## src/rtl/cla_pkg.sv

```systemverilog
// Shared types and defaults for the pipelined carry-lookahead adder/subtractor.
package cla_pkg;

  localparam int DEFAULT_WIDTH = 16;
  localparam int DEFAULT_GROUP = 4;

  typedef enum logic [1:0] {
    OP_ADD = 2'd0,
    OP_ADC = 2'd1,
    OP_SUB = 2'd2,
    OP_SBB = 2'd3
  } op_e;

  typedef struct packed {
    logic cout;
    logic ovf;
    logic zero;
  } flags_t;

  // SUB forces the +1 of two's complement; ADC/SBB take the external carry.
  function automatic logic carry_in_for(input op_e op, input logic cin);
    logic c;
    case (op)
      OP_ADD:  c = 1'b0;
      OP_ADC:  c = cin;
      OP_SUB:  c = 1'b1;
      OP_SBB:  c = cin;
      default: c = 1'b0;
    endcase
    return c;
  endfunction

endpackage

```

## src/rtl/cla_group.sv

```systemverilog
// One GROUP-bit lookahead block: every internal carry is a flat sum-of-products
// of the group carry-in, so there is no ripple path inside the group.
module cla_group #(
  parameter int GROUP = 4
) (
  input  logic [GROUP-1:0] a_i,
  input  logic [GROUP-1:0] b_i,
  input  logic             cin_i,
  output logic [GROUP-1:0] sum_o,
  output logic             cout_o,
  output logic             cmsb_o
);

  logic [GROUP-1:0] p;
  logic [GROUP-1:0] g;
  logic [GROUP:0]   c;

  assign p = a_i ^ b_i;
  assign g = a_i & b_i;

  // c[i] = (cin & p[0..i-1]) | OR_j (g[j] & p[j+1..i-1])
  function automatic logic lookahead(input logic [GROUP-1:0] p_v,
                                     input logic [GROUP-1:0] g_v,
                                     input logic c_in,
                                     input int i);
    logic res;
    logic term;
    res = c_in;
    for (int j = 0; j < i; j++) begin
      res = res & p_v[j];
    end
    for (int j = 0; j < i; j++) begin
      term = g_v[j];
      for (int k = j + 1; k < i; k++) begin
        term = term & p_v[k];
      end
      res = res | term;
    end
    return res;
  endfunction

  generate
    for (genvar gi = 0; gi <= GROUP; gi++) begin : g_carry
      assign c[gi] = lookahead(p, g, cin_i, gi);
    end
  endgenerate

  assign sum_o  = p ^ c[GROUP-1:0];
  assign cout_o = c[GROUP];
  assign cmsb_o = c[GROUP-1];

endmodule

```

## src/rtl/pipelined_cla_addsub.sv

```systemverilog
// Pipelined CLA add/subtract: group k is resolved in stage k from a registered
// carry, with triangular skew (operands) and deskew (results) register banks.
module pipelined_cla_addsub
  import cla_pkg::*;
#(
  parameter int WIDTH = DEFAULT_WIDTH,
  parameter int GROUP = DEFAULT_GROUP
) (
  input  logic             clk,
  input  logic             rst,
  input  logic             in_valid,
  output logic             in_ready,
  input  logic [WIDTH-1:0] a,
  input  logic [WIDTH-1:0] b,
  input  logic             cin,
  input  logic [1:0]       op,
  output logic             out_valid,
  input  logic             out_ready,
  output logic [WIDTH-1:0] sum,
  output logic             cout,
  output logic             ovf,
  output logic             zero
);

  localparam int NUM_GROUPS = WIDTH / GROUP;
  localparam int N          = NUM_GROUPS;
  localparam int SKEW_BITS  = GROUP * N * (N + 1) / 2;
  localparam int DESK_BITS  = (N > 1) ? GROUP * N * (N - 1) / 2 : 1;

  // Rank k of the skew bank holds operand bits [WIDTH-1 : k*GROUP].
  function automatic int skew_off(input int k);
    return GROUP * (k * N - k * (k - 1) / 2);
  endfunction

  // Rank k of the deskew bank holds result bits [k*GROUP-1 : 0].
  function automatic int desk_off(input int k);
    return GROUP * k * (k - 1) / 2;
  endfunction

  logic             en;
  op_e              op_s;
  logic [WIDTH-1:0] b_eff;
  logic             c0;

  logic [SKEW_BITS-1:0] a_skew_q, a_skew_d;
  logic [SKEW_BITS-1:0] b_skew_q, b_skew_d;
  logic [DESK_BITS-1:0] desk_q, desk_d;
  logic [N-1:0]         carry_q, carry_d;
  logic [N-1:0]         valid_q, valid_d;

  logic [N-1:0][GROUP-1:0] grp_sum;
  logic [N-1:0]            grp_cout;
  logic                    cmsb_last;

  logic [WIDTH-1:0] sum_q, sum_d;
  flags_t           flags_q, flags_d;
  logic             out_valid_q;

  assign en       = !out_valid_q || out_ready;
  assign in_ready = en;

  assign op_s  = op_e'(op);
  assign b_eff = op[1] ? ~b : b;
  assign c0    = carry_in_for(op_s, cin);

  assign a_skew_d[0 +: WIDTH] = a;
  assign b_skew_d[0 +: WIDTH] = b_eff;
  assign carry_d[0]           = c0;
  assign valid_d[0]           = in_valid;

  generate
    for (genvar gi = 0; gi < N; gi++) begin : g_stage
      if (gi < N - 1) begin : g_mid
        logic cmsb_unused;

        cla_group #(.GROUP(GROUP)) u_grp (
          .a_i    (a_skew_q[skew_off(gi) +: GROUP]),
          .b_i    (b_skew_q[skew_off(gi) +: GROUP]),
          .cin_i  (carry_q[gi]),
          .sum_o  (grp_sum[gi]),
          .cout_o (grp_cout[gi]),
          .cmsb_o (cmsb_unused)
        );

        assign a_skew_d[skew_off(gi + 1) +: (N - gi - 1) * GROUP] =
          a_skew_q[skew_off(gi) + GROUP +: (N - gi - 1) * GROUP];
        assign b_skew_d[skew_off(gi + 1) +: (N - gi - 1) * GROUP] =
          b_skew_q[skew_off(gi) + GROUP +: (N - gi - 1) * GROUP];
        assign carry_d[gi + 1] = grp_cout[gi];
        assign valid_d[gi + 1] = valid_q[gi];

        if (gi == 0) begin : g_desk_first
          assign desk_d[desk_off(1) +: GROUP] = grp_sum[0];
        end else begin : g_desk_grow
          assign desk_d[desk_off(gi + 1) +: (gi + 1) * GROUP] =
            {grp_sum[gi], desk_q[desk_off(gi) +: gi * GROUP]};
        end
      end else begin : g_last
        // Only the top group's MSB carry feeds the signed-overflow flag.
        cla_group #(.GROUP(GROUP)) u_grp (
          .a_i    (a_skew_q[skew_off(gi) +: GROUP]),
          .b_i    (b_skew_q[skew_off(gi) +: GROUP]),
          .cin_i  (carry_q[gi]),
          .sum_o  (grp_sum[gi]),
          .cout_o (grp_cout[gi]),
          .cmsb_o (cmsb_last)
        );
      end
    end

    if (N > 1) begin : g_out_multi
      assign sum_d = {grp_sum[N-1], desk_q[desk_off(N - 1) +: (N - 1) * GROUP]};
    end else begin : g_out_single
      assign sum_d  = grp_sum[0];
      assign desk_d = '0;
    end
  endgenerate

  assign flags_d.cout = grp_cout[N-1];
  assign flags_d.ovf  = grp_cout[N-1] ^ cmsb_last;
  assign flags_d.zero = (sum_d == '0);

  // A single enable freezes every rank, so stalls hold both data and bubbles.
  always_ff @(posedge clk or posedge rst) begin
    if (rst) begin
      a_skew_q    <= '0;
      b_skew_q    <= '0;
      desk_q      <= '0;
      carry_q     <= '0;
      valid_q     <= '0;
      sum_q       <= '0;
      flags_q     <= '0;
      out_valid_q <= 1'b0;
    end else if (en) begin
      a_skew_q    <= a_skew_d;
      b_skew_q    <= b_skew_d;
      desk_q      <= desk_d;
      carry_q     <= carry_d;
      valid_q     <= valid_d;
      sum_q       <= sum_d;
      flags_q     <= flags_d;
      out_valid_q <= valid_q[N-1];
    end
  end

  assign out_valid = out_valid_q;
  assign sum       = sum_q;
  assign cout      = flags_q.cout;
  assign ovf       = flags_q.ovf;
  assign zero      = flags_q.zero;

endmodule

```

## config.mk

```make
export PLATFORM = ihp-sg13g2
export DESIGN_NAME = pipelined_cla_addsub
export DESIGN_NICKNAME = d
export VERILOG_FILES = /design/src/rtl/cla_pkg.sv /design/src/rtl/cla_group.sv /design/src/rtl/pipelined_cla_addsub.sv
export SDC_FILE = /design/constraint.sdc
export NUM_CORES = 1
export LEC_CHECK = 0
export ABC_AREA = 1
export BUFFER_PORTS_ARGS = -buffer_cell sg13g2_buf_2
export CORE_ASPECT_RATIO = 1.75
export CORE_MARGIN = 30
export CORE_UTILIZATION = 30
export DETAILED_ROUTE_END_ITERATION = 6
export GPL_TIMING_DRIVEN = 0
export PLACE_DENSITY = 0.54
export SLEW_MARGIN = 0
export SYNTH_ARGS = -nofsm -noshare
export SYNTH_HDL_FRONTEND = slang
export SYNTH_SLANG_ARGS = --single-unit
```

## constraint.sdc

```tcl
create_clock -name clk -period 8.66 [get_ports clk]
set_input_delay 1.299 -clock clk [delete_from_list [all_inputs] [get_ports clk]]
set_output_delay 1.299 -clock clk [all_outputs]
set_load 0.05 [all_outputs]
```

==> summary.txt, run 1 <==
Status: finished, violations left
Failing checks: fanout limit
Global-route congestion overflow total: 0
Worst path depth: 7
Final hold vios: 0
Post-DRT Antenna Nets: 0
RSZ-0062 raised after global routing: no
Initial core utilization: 0.303
Die X: 201 um
Detailed-route wire length per cell: 29.2 um
Num ports: 60
Tightest Pin Transition: 0.327 ns
Final std cells w/o fill: 648
Clock tree sinks: 132
Power per cell area: 209 mW/mm2
Cell Area, Synth: 0.0105 mm2
Largest family of logic cells by synthesized area: multiplexers
DRT iter0 DRCs: 122
Register Area: 0.00647 mm2
Resized Gates After CTS: 0
CTS root buf: buf_8
Yosys cell types: 24
Yosys warnings: 1
Max-slew violations: 0
Gp weighted congestion: 0.501
CP required: 7.36 ns
Metal4 routed WL: 109 um
Startpoint Class: input pin
Largest net degree at the start of global routing: 17
Metal4 usage: 0
Metal2 wire length: 10,900 um
DRC: 0
P_leak: 1450 nW
Worst R2R Start: out_valid
Vias per inst: 5.73
Layout cell share with drive strength beyond 1: 0.261
Final-report setup violation count: 0
Post-synthesis xor/xnor area fraction: 0.0513
CTS tree: done
Critical Path Source: out_ready
H-tree lvl count: 5
Peak VDD IR: 2.60 mV
Postcts setup bufs: 0
R2r endpoint: a_skew_q[10]
Clock-pin slew on the worst setup and hold paths: 0.02 ns
Slowest cell on crit path: buf_1
Multiplexer area fraction after synthesis: 0.123
Antenna cells: 0
Data arrival, critical path: 2.15 ns
Total wire length: 18,900 um
Vias in the first global route: 4,178
Fin crit share: 0.399
Syn Area/Cell: 21.2 um2
Number of buffers added on ports: 58
Via count: 3,714
Fmax: 290 MHz
Seq/Total Area, Yosys: 0.618
Die H: 307 um
GR Util Metal2: 0.113
CP bufs+invs: 6
Clock skew: 0.00535 ns
Compound-Gate Fraction of Synth Area: 0.0501
Critical Path Fanout Max: 8
Area Growth Syn to Fin: 22.6%
Area share of and/or/nand/nor cells after synthesis: 0.118
Core Box Area: 0.0346 mm2
GRT Total Usage: 0.0428
Synth Net Count: 533
Crit Path Class: input pin to primary output
Ys flop type: dfrbpq_1
Clock Latency Late Sink: 0.37 ns
Delay-heaviest family, CP: buffers and inverters
Max Cap Viol: 0
Fillers: 2,156
Die ar.: 0.0618 mm2
Metal3 routed WL: 7880 um
Cells along the critical path: buf_2 > nor2b_2 > buf_8 > inv_1 > buf_2 > buf_1 > buf_2
Grt peak-use layer: Metal2
Row Count: 65
Worst Setup End Kind: primary output
GR Util Metal3: 0.0637
First-pass GRT wire length: 28,800 um
Hold-fix buffers, CTS: 0
Min Tclk post-route: 3.45 ns
Reg2Reg Setup Slack: 7.19 ns
Worst Hold Class: register to register
Slew margin rel.: 0.870
Final net count: 685
Cells after synthesis: 494
Clock tree buffer depth: 3
Crit-path max cell delay: 0.22 ns
DP Cell Count: 595
Crit path top cell by count: buf_2
Pre-Repair DR Iteration Count: 4
Reg2Reg Depth: 7
Setup tns final: 0 ns
Max-fanout violation count: 1
Detail Placement HPWL: 14,800 um
Tapcells: 0
Initial antenna violation count: 0
Multi-input logic area: 0.00359 mm2
CP Capture Point: in_ready
Flops & latches, synth: 132
CTS buffer count: 49
-- how the worst min path moves through the flow --
| stage | slack (ns) | startpoint | cells after the start | to |
|---|---|---|---|---|
| 5_1_grt | 0.28 | valid_q[3] | 1 | out_valid |
| 6_report | 0.28 | valid_q[3] | 1 | out_valid |
| 3_3_place_gp | 0.28 | valid_q[3] | 1 | out_valid |
| 2_1_floorplan | 0.26 | valid_q[3] | 1 | out_valid |
| 3_5_place_dp | 0.27 | valid_q[3] | 1 | out_valid |
| 4_1_cts | 0.28 | valid_q[3] | 1 | out_valid |
-- flip-flops by register name, summed over array words and instances, names as in the netlist --
signal / count
valid_q: 4
out_valid: 1
carry_q: 4
a_skew_q: 40
ovf: 1
zero: 1
desk_q: 24
b_skew_q: 40
cout: 1
sum: 16
-- per-stage QoR --
step / area [um2] / hold WS [ns] / util / power (mW) / setup WS (ns)
2_1_floorplan: 10500 / 0.263 / - / 1.75 / 4.90
3_3_place_gp: 11000 / 0.275 / 0.318 / 1.90 / 4.01
3_5_place_dp: 11300 / 0.270 / 0.327 / 1.93 / 5.18
4_1_cts: 12800 / 0.276 / 0.371 / 2.70 / 5.18
5_1_grt: 12800 / 0.284 / 0.371 / 2.81 / 5.13
6_report: 12800 / 0.276 / 0.371 / 2.68 / 5.21
-- logic make-up after synthesis --
logic type / count (synthesis)
AOI/OAI and AO/OA: 57
xor gates and xnor gates: 37
and+or+nand+nor: 149
muxes: 71
DFF: 132
buffers and inverters: 48
-- cells in the mapped netlist (all sizes together), types with 3 or more instances --
cell type / count / area [um2]
nor2b: 3 / 38.1
xor2: 10 / 145
buf: 23 / 259
a21oi: 27 / 250
mux2: 71 / 1290
dfrbpq: 132 / 6470
nand2: 95 / 773
inv: 25 / 151
nand2b: 5 / 45.4
o21ai: 29 / 263
nor2: 34 / 269
nand3: 9 / 81.6
xnor2: 27 / 392
-- area by class of cell --
cell class                      count  share of cell area
Buffer                             23              0.0202
Multi-Input combinational cell    314               0.280
Inverter                           25              0.0117
Sequential cell                   132               0.504
Clock inverter                      4             0.00170
Timing Repair Buffer              101              0.0654
Clock buffer                       49               0.117
-- placed cells by master, fill, tap and decap left out --
cell type / synthesis / layout
inv_2: 5 / 5
xor2_1: 10 / 10
buf_1: 0 / 43
a21oi_1: 26 / 26
nand3_1: 9 / 9
buf_4: 4 / 4
a21oi_2: 1 / 1
buf_16: 0 / 16
nor2b_2: 3 / 3
buf_8: 2 / 35
nand2b_1: 5 / 5
dfrbpq_1: 132 / 132
nor2_1: 28 / 28
inv_4: 1 / 1
and2_1: 1 / 1
mux2_1: 71 / 71
xnor2_1: 27 / 27
inv_1: 19 / 23
a22oi_1: 1 / 1
nand2_1: 72 / 72
o21ai_1: 29 / 29
nand4_1: 1 / 1
nand2_2: 23 / 23
buf_2: 17 / 75
nor2_2: 6 / 6
nor3_1: 1 / 1
-- power by group --
group,switching (mW),internal [mW],total (mW)
Sequential,0.102,1.19,1.29
Clock,0.218,0.548,0.768
Combinational,0.336,0.281,0.617
Total,0.657,2.02,2.68
-- metal layers --
metal,share of wire,vias to the layer above
Metal1,-,2042
Metal2,0.58,1654
Metal3,0.42,18
Metal4,0.0058,0
Metal5,0,-
Note: power is estimated with default switching activity, not from simulation.
==> inputs of run 2 (changes only) <==
--- a/config.mk
+++ b/config.mk
@@ -12,7 +12,7 @@
 export CORE_UTILIZATION = 30
 export DETAILED_ROUTE_END_ITERATION = 6
 export GPL_TIMING_DRIVEN = 0
-export PLACE_DENSITY = 0.54
+export PLACE_DENSITY = 0.56
 export SLEW_MARGIN = 0
 export SYNTH_ARGS = -nofsm -noshare
 export SYNTH_HDL_FRONTEND = slang
==> constraint.sdc (replaced) <==
create_clock -name clk -period 2.8 [get_ports clk]
set_input_delay 0.42 -clock clk [delete_from_list [all_inputs] [get_ports clk]]
set_output_delay 0.42 -clock clk [all_outputs]
set_load 0.05 [all_outputs]
==> run 2 against run 1 <==
The run still ends with fanout limit unresolved. Clock skew is 0.0023 ns higher. Combinational power increased to 3.0 times the previous value. Worst hold slack worse by 0.027 ns. Critical path type is now register to primary output. Largest power group unchanged. Highest routed layer unchanged.
==> summary.txt, run 2 (synthesis results as in run 1) <==
Most common cell after layout, fill and taps aside: dfrbpq_1
Crit path top cell by count: buf_2
Hold Startpoint: a[8]
Clock Latency Late Sink: 0.36 ns
CP required: 2.38 ns
Number of buffers added on ports: 58
Min Tclk post-route: 1.75 ns
Clock tree sinks: 132
Final net count: 687
Die X: 201 um
Die ar.: 0.0618 mm2
Detail Placement HPWL: 14,300 um
Worst R2R Start: out_valid
Initial antenna violation count: 0
Status: finished, violations left
P_leak: 1440 nW
Die H: 307 um
Postcts setup bufs: 0
CP bufs+invs: 5
Max-fanout violation count: 1
Worst Hold Class: input pin to register
RSZ-0062 raised after global routing: no
Resized Gates After CTS: 0
Tightest Pin Transition: 0.307 ns
H-tree lvl count: 5
Vias per inst: 5.66
Data arrival, critical path: 1.33 ns
Clock skew: 0.00765 ns
Vias in the first global route: 4,138
Critical Path Source: out_valid
Fin crit share: 0.624
Startpoint Class: register
Initial core utilization: 0.303
Core Box Area: 0.0346 mm2
CTS tree: done
CTS buffer count: 49
DRC: 0
Commonest cells after routing, fill and taps aside: dfrbpq_1, buf_2, nand2_1, mux2_1, buf_1
Via count: 3,676
Final-report setup violation count: 0
Layout cell share with drive strength beyond 1: 0.262
Fmax: 573 MHz
Post-DRT Antenna Nets: 0
Pre-Repair DR Iteration Count: 4
Failing checks: fanout limit
Clock tree buffer depth: 3
Total wire length: 18,200 um
Worst Setup End Kind: primary output
First-pass GRT wire length: 28,500 um
Slew margin rel.: 0.877
Peak VDD IR: 7.58 mV
Area Growth Syn to Fin: 22.8%
CTS root buf: buf_8
Power per cell area: 641 mW/mm2
Final hold vios: 0
Num ports: 60
Max Cap Viol: 0
Delay-heaviest family, CP: buffers and inverters
Row Count: 65
Clock-pin slew on the worst setup and hold paths: 0.02 ns
GRT Total Usage: 0.0419
Gp weighted congestion: 0.501
DRT iter0 DRCs: 102
Critical Path Fanout Max: 8
Detailed-route wire length per cell: 28.0 um
Tapcells: 0
Largest regs: a_skew_q (40), b_skew_q (40), desk_q (24)
Antenna cells: 0
Max-slew violations: 0
Largest net degree at the start of global routing: 17
Global-route congestion overflow total: 0
Fin Hold WS: 0.249 ns
Setup tns final: 0 ns
Fillers: 2,180
Slowest cell on crit path: buf_2
Crit-path max cell delay: 0.21 ns
Crit Path Class: register to primary output
Hold-fix buffers, CTS: 0
Cells along the critical path: nor2b_2 > buf_8 > inv_1 > buf_2 > buf_1 > buf_2
[run 2: changes by cell type in the layout (fill, tap and decap cells not counted), sizes merged]
cell | before | now
buf | 173 | 175
[run 2: layout make-up]
type	instances	area, um2	share of cell area
flip-flops and latches	132	6470	0.504
multi-input cells	314	3590	0.279
clock buffers	49	1500	0.117
repair buffers	103	853	0.0664
plain buffers	23	259	0.0202
inverters	25	152	0.0119
clock inverters	4	21.8	0.00170
[run 2: worst paths after layout]
check                               end  slack, ns  cells past startpoint
max in group asynchronous  a_skew_q[18]       1.79                      5
max reg2reg                a_skew_q[12]       1.37                      7
min in group asynchronous     desk_q[8]       0.44                      3
min                         a_skew_q[8]       0.25                      2
min reg2reg                      sum[1]       0.29                      2
max                            in_ready       1.05                      6
[run 2: per-stage QoR]
step | power, mW | cell area, um2 | utilization | std cells | setup slack [ns]
finish | 8.24 | 12800 | 0.372 | 650 | 1.05
global placement | 5.84 | 11000 | 0.318 | 552 | 0.505
floorplan | 5.41 | 10500 | - | 494 | 1.02
detailed placement | 5.94 | 11300 | 0.327 | 597 | 1.05
CTS | 8.32 | 12800 | 0.372 | 650 | 0.997
global route | 8.64 | 12800 | 0.372 | 650 | 0.916
[run 2: layer usage]
metal / GRT usage / vias up / wire (um)
Metal4: 0 / 0 / 128
Metal3: 0.0643 / 21 / 7860
Metal2: 0.108 / 1606 / 10200
Metal1: - / 2049 / -
Metal5: 0 / - / 0
[run 2: report_power, final]
| group | switching, mW | internal, mW |
|---|---|---|
| combinational | 1.01 | 0.869 |
| sequential | 0.309 | 3.69 |
| clock | 0.666 | 1.69 |
==> inputs of run 3 (changes only) <==
--- a/config.mk
+++ b/config.mk
@@ -12,7 +12,7 @@
 export CORE_UTILIZATION = 30
 export DETAILED_ROUTE_END_ITERATION = 6
 export GPL_TIMING_DRIVEN = 0
-export PLACE_DENSITY = 0.56
+export PLACE_DENSITY = 0.54
 export SLEW_MARGIN = 0
 export SYNTH_ARGS = -nofsm -noshare
 export SYNTH_HDL_FRONTEND = slang
==> constraint.sdc (replaced) <==
create_clock -name clk -period 1.8 [get_ports clk]
set_input_delay 0.27 -clock clk [delete_from_list [all_inputs] [get_ports clk]]
set_output_delay 0.27 -clock clk [all_outputs]
set_load 0.05 [all_outputs]
==> run 3 against run 2 <==
The run still ends with fanout limit unresolved. Global-route usage grew 0.10 points. First-iteration DRC count is 3.9% lower. Routed wire length grew 3.4%. Final cell count is 0.31% lower. Largest cell class unchanged. Sequential cell count unchanged. Worst hold slack lost 0.15 ns.
==> summary.txt, run 3 (synthesis results as in run 1) <==
Final instance area: 0.0128 mm2
Final Power: 12.9 mW
Slew margin rel.: 0.878
Min Tclk post-route: 1.56 ns
Clock tree sinks: 132
Setup slack at placement: 0.164 ns
Crit Path Class: register to primary output
Tapcells: 0
RSZ-0062 raised after global routing: no
Tightest Pin Transition: 0.306 ns
CP bufs+invs: 5
Detail Placement HPWL: 14,700 um
Multi-input logic area: 0.00359 mm2
Die X: 201 um
Most common cell after layout, fill and taps aside: dfrbpq_1
Clock Latency Late Sink: 0.37 ns
GRT Total Usage: 0.0429
Vias in the first global route: 4,180
Global-route congestion overflow total: 0
R2r endpoint: a_skew_q[13]
Pre-Repair DR Iteration Count: 4
Reg2Reg Setup Slack: 0.35 ns
Initial core utilization: 0.303
Power per cell area: 1000 mW/mm2
Die H: 307 um
Final hold vios: 0
Worst Hold Class: input pin to register
Fmax: 641 MHz
Core Box Area: 0.0346 mm2
CTS tree: done
DRT iter0 DRCs: 98
Placed cell area: 0.0113 mm2
Metal3 routed WL: 7900 um
Initial antenna violation count: 0
CP required: 1.53 ns
Final-report setup violation count: 0
Max Cap Viol: 0
Hold Startpoint: a[12]
H-tree lvl count: 5
Total wire length: 18,800 um
Critical Path Fanout Max: 8
Clock tree buffer depth: 3
Status: finished, violations left
Largest net degree at the start of global routing: 17
Final net count: 685
Crit-path max cell delay: 0.18 ns
Post-DRT Antenna Nets: 0
Peak VDD IR: 13.1 mV
Hold-fix buffers, CTS: 0
Area Growth Syn to Fin: 22.6%
First-pass GRT wire length: 29,000 um
Commonest cells after routing, fill and taps aside: dfrbpq_1, buf_2, nand2_1, mux2_1, buf_1
Setup ws final: 0.241 ns
Slowest cell on crit path: buf_2
CTS buffer count: 49
Register Area: 0.00647 mm2
Number of buffers added on ports: 58
CTS root buf: buf_8
Setup tns final: 0 ns
Data arrival, critical path: 1.29 ns
Max-slew violations: 0
Failing checks: fanout limit
Postcts setup bufs: 0
GR Util Metal3: 0.0648
P_leak: 1450 nW
Metal4 routed WL: 204 um
DRC: 0
Resized Gates After CTS: 0
Clock skew: 0.00405 ns
Metal4 usage: 0
Largest regs: a_skew_q (40), b_skew_q (40), desk_q (24)
Detailed-route wire length per cell: 29.0 um
Hold endpoint: a_skew_q[12]
Layout cell share with drive strength beyond 1: 0.264
Startpoint Class: register
Gp weighted congestion: 0.504
Fin crit share: 0.866
Row Count: 65
Grt peak-use layer: Metal2
Fillers: 2,169
Vias per inst: 5.75
Clock-pin slew on the worst setup and hold paths: 0.02 ns
Worst Setup End Kind: primary output
Via count: 3,724
Antenna cells: 0
Metal2 wire length: 10,700 um
Delay-heaviest family, CP: buffers and inverters
Max-fanout violation count: 1
GR Util Metal2: 0.112
Num ports: 60
Worst R2R Start: out_valid
Hold Crit Depth: 2
Cells along the critical path: nor2b_2 > buf_8 > inv_1 > buf_2 > buf_2 > buf_2
Reg2Reg Depth: 7
Die ar.: 0.0618 mm2
Crit path top cell by count: buf_2
Fin Hold WS: 0.0970 ns
run 3: changes by cell type in the layout (fill, tap and decap cells not counted):
cell	change
buf_2	+1
buf_1	-3
run 3: report_power, final:
| part | switching (mW) | internal, mW | total, mW |
|---|---|---|---|
| combinational | 1.60 | 1.35 | 2.96 |
| sequential | 0.493 | 5.73 | 6.23 |
| clock | 1.04 | 2.63 | 3.68 |
| total | 3.14 | 9.72 | 12.9 |
run 3: worst reg2reg max path, stage delays in order (launching register included):
cell and delay (ns):
dfrbpq_1 0.18, nor2b_2 0.12, buf_8 0.09, buf_8 0.07, buf_1 0.21, buf_4 0.19, buf_1 0.26, mux2_1 0.22
run 3: area by class of cell:
class	instances	share of cell area
Inverter	25	0.0119
Sequential cell	132	0.504
Clock inverter	4	0.00170
Timing Repair Buffer	101	0.0655
Buffer	23	0.0202
Clock buffer	49	0.117
Multi-Input combinational cell	314	0.279
run 3: routing by layer:
metal,up-vias,share of wire
Metal2,1652,0.57
Metal4,0,0.011
Metal3,26,0.42
Metal5,-,0
Metal1,2046,-
run 3: worst max path at each step:
| stage | from | endpoint | cells after the start | slack, ns |
|---|---|---|---|---|
| 3_5_place_dp | rst | sum[9] | 7 | 0.16 |
| 2_1_floorplan | rst | a_skew_q[0] | 1 | 0.17 |
| 6_report | out_valid | in_ready | 6 | 0.24 |
| 4_1_cts | out_valid | in_ready | 6 | 0.07 |
| 3_3_place_gp | rst | a_skew_q[34] | 2 | -0.37 |
| 5_1_grt | out_valid | in_ready | 6 | 0.10 |
run 3: per-stage QoR:
stage | instances | util
floorplan | 494 | -
global placement | 552 | 0.318
detailed placement | 595 | 0.327
CTS | 648 | 0.371
global route | 648 | 0.371
finish | 648 | 0.371
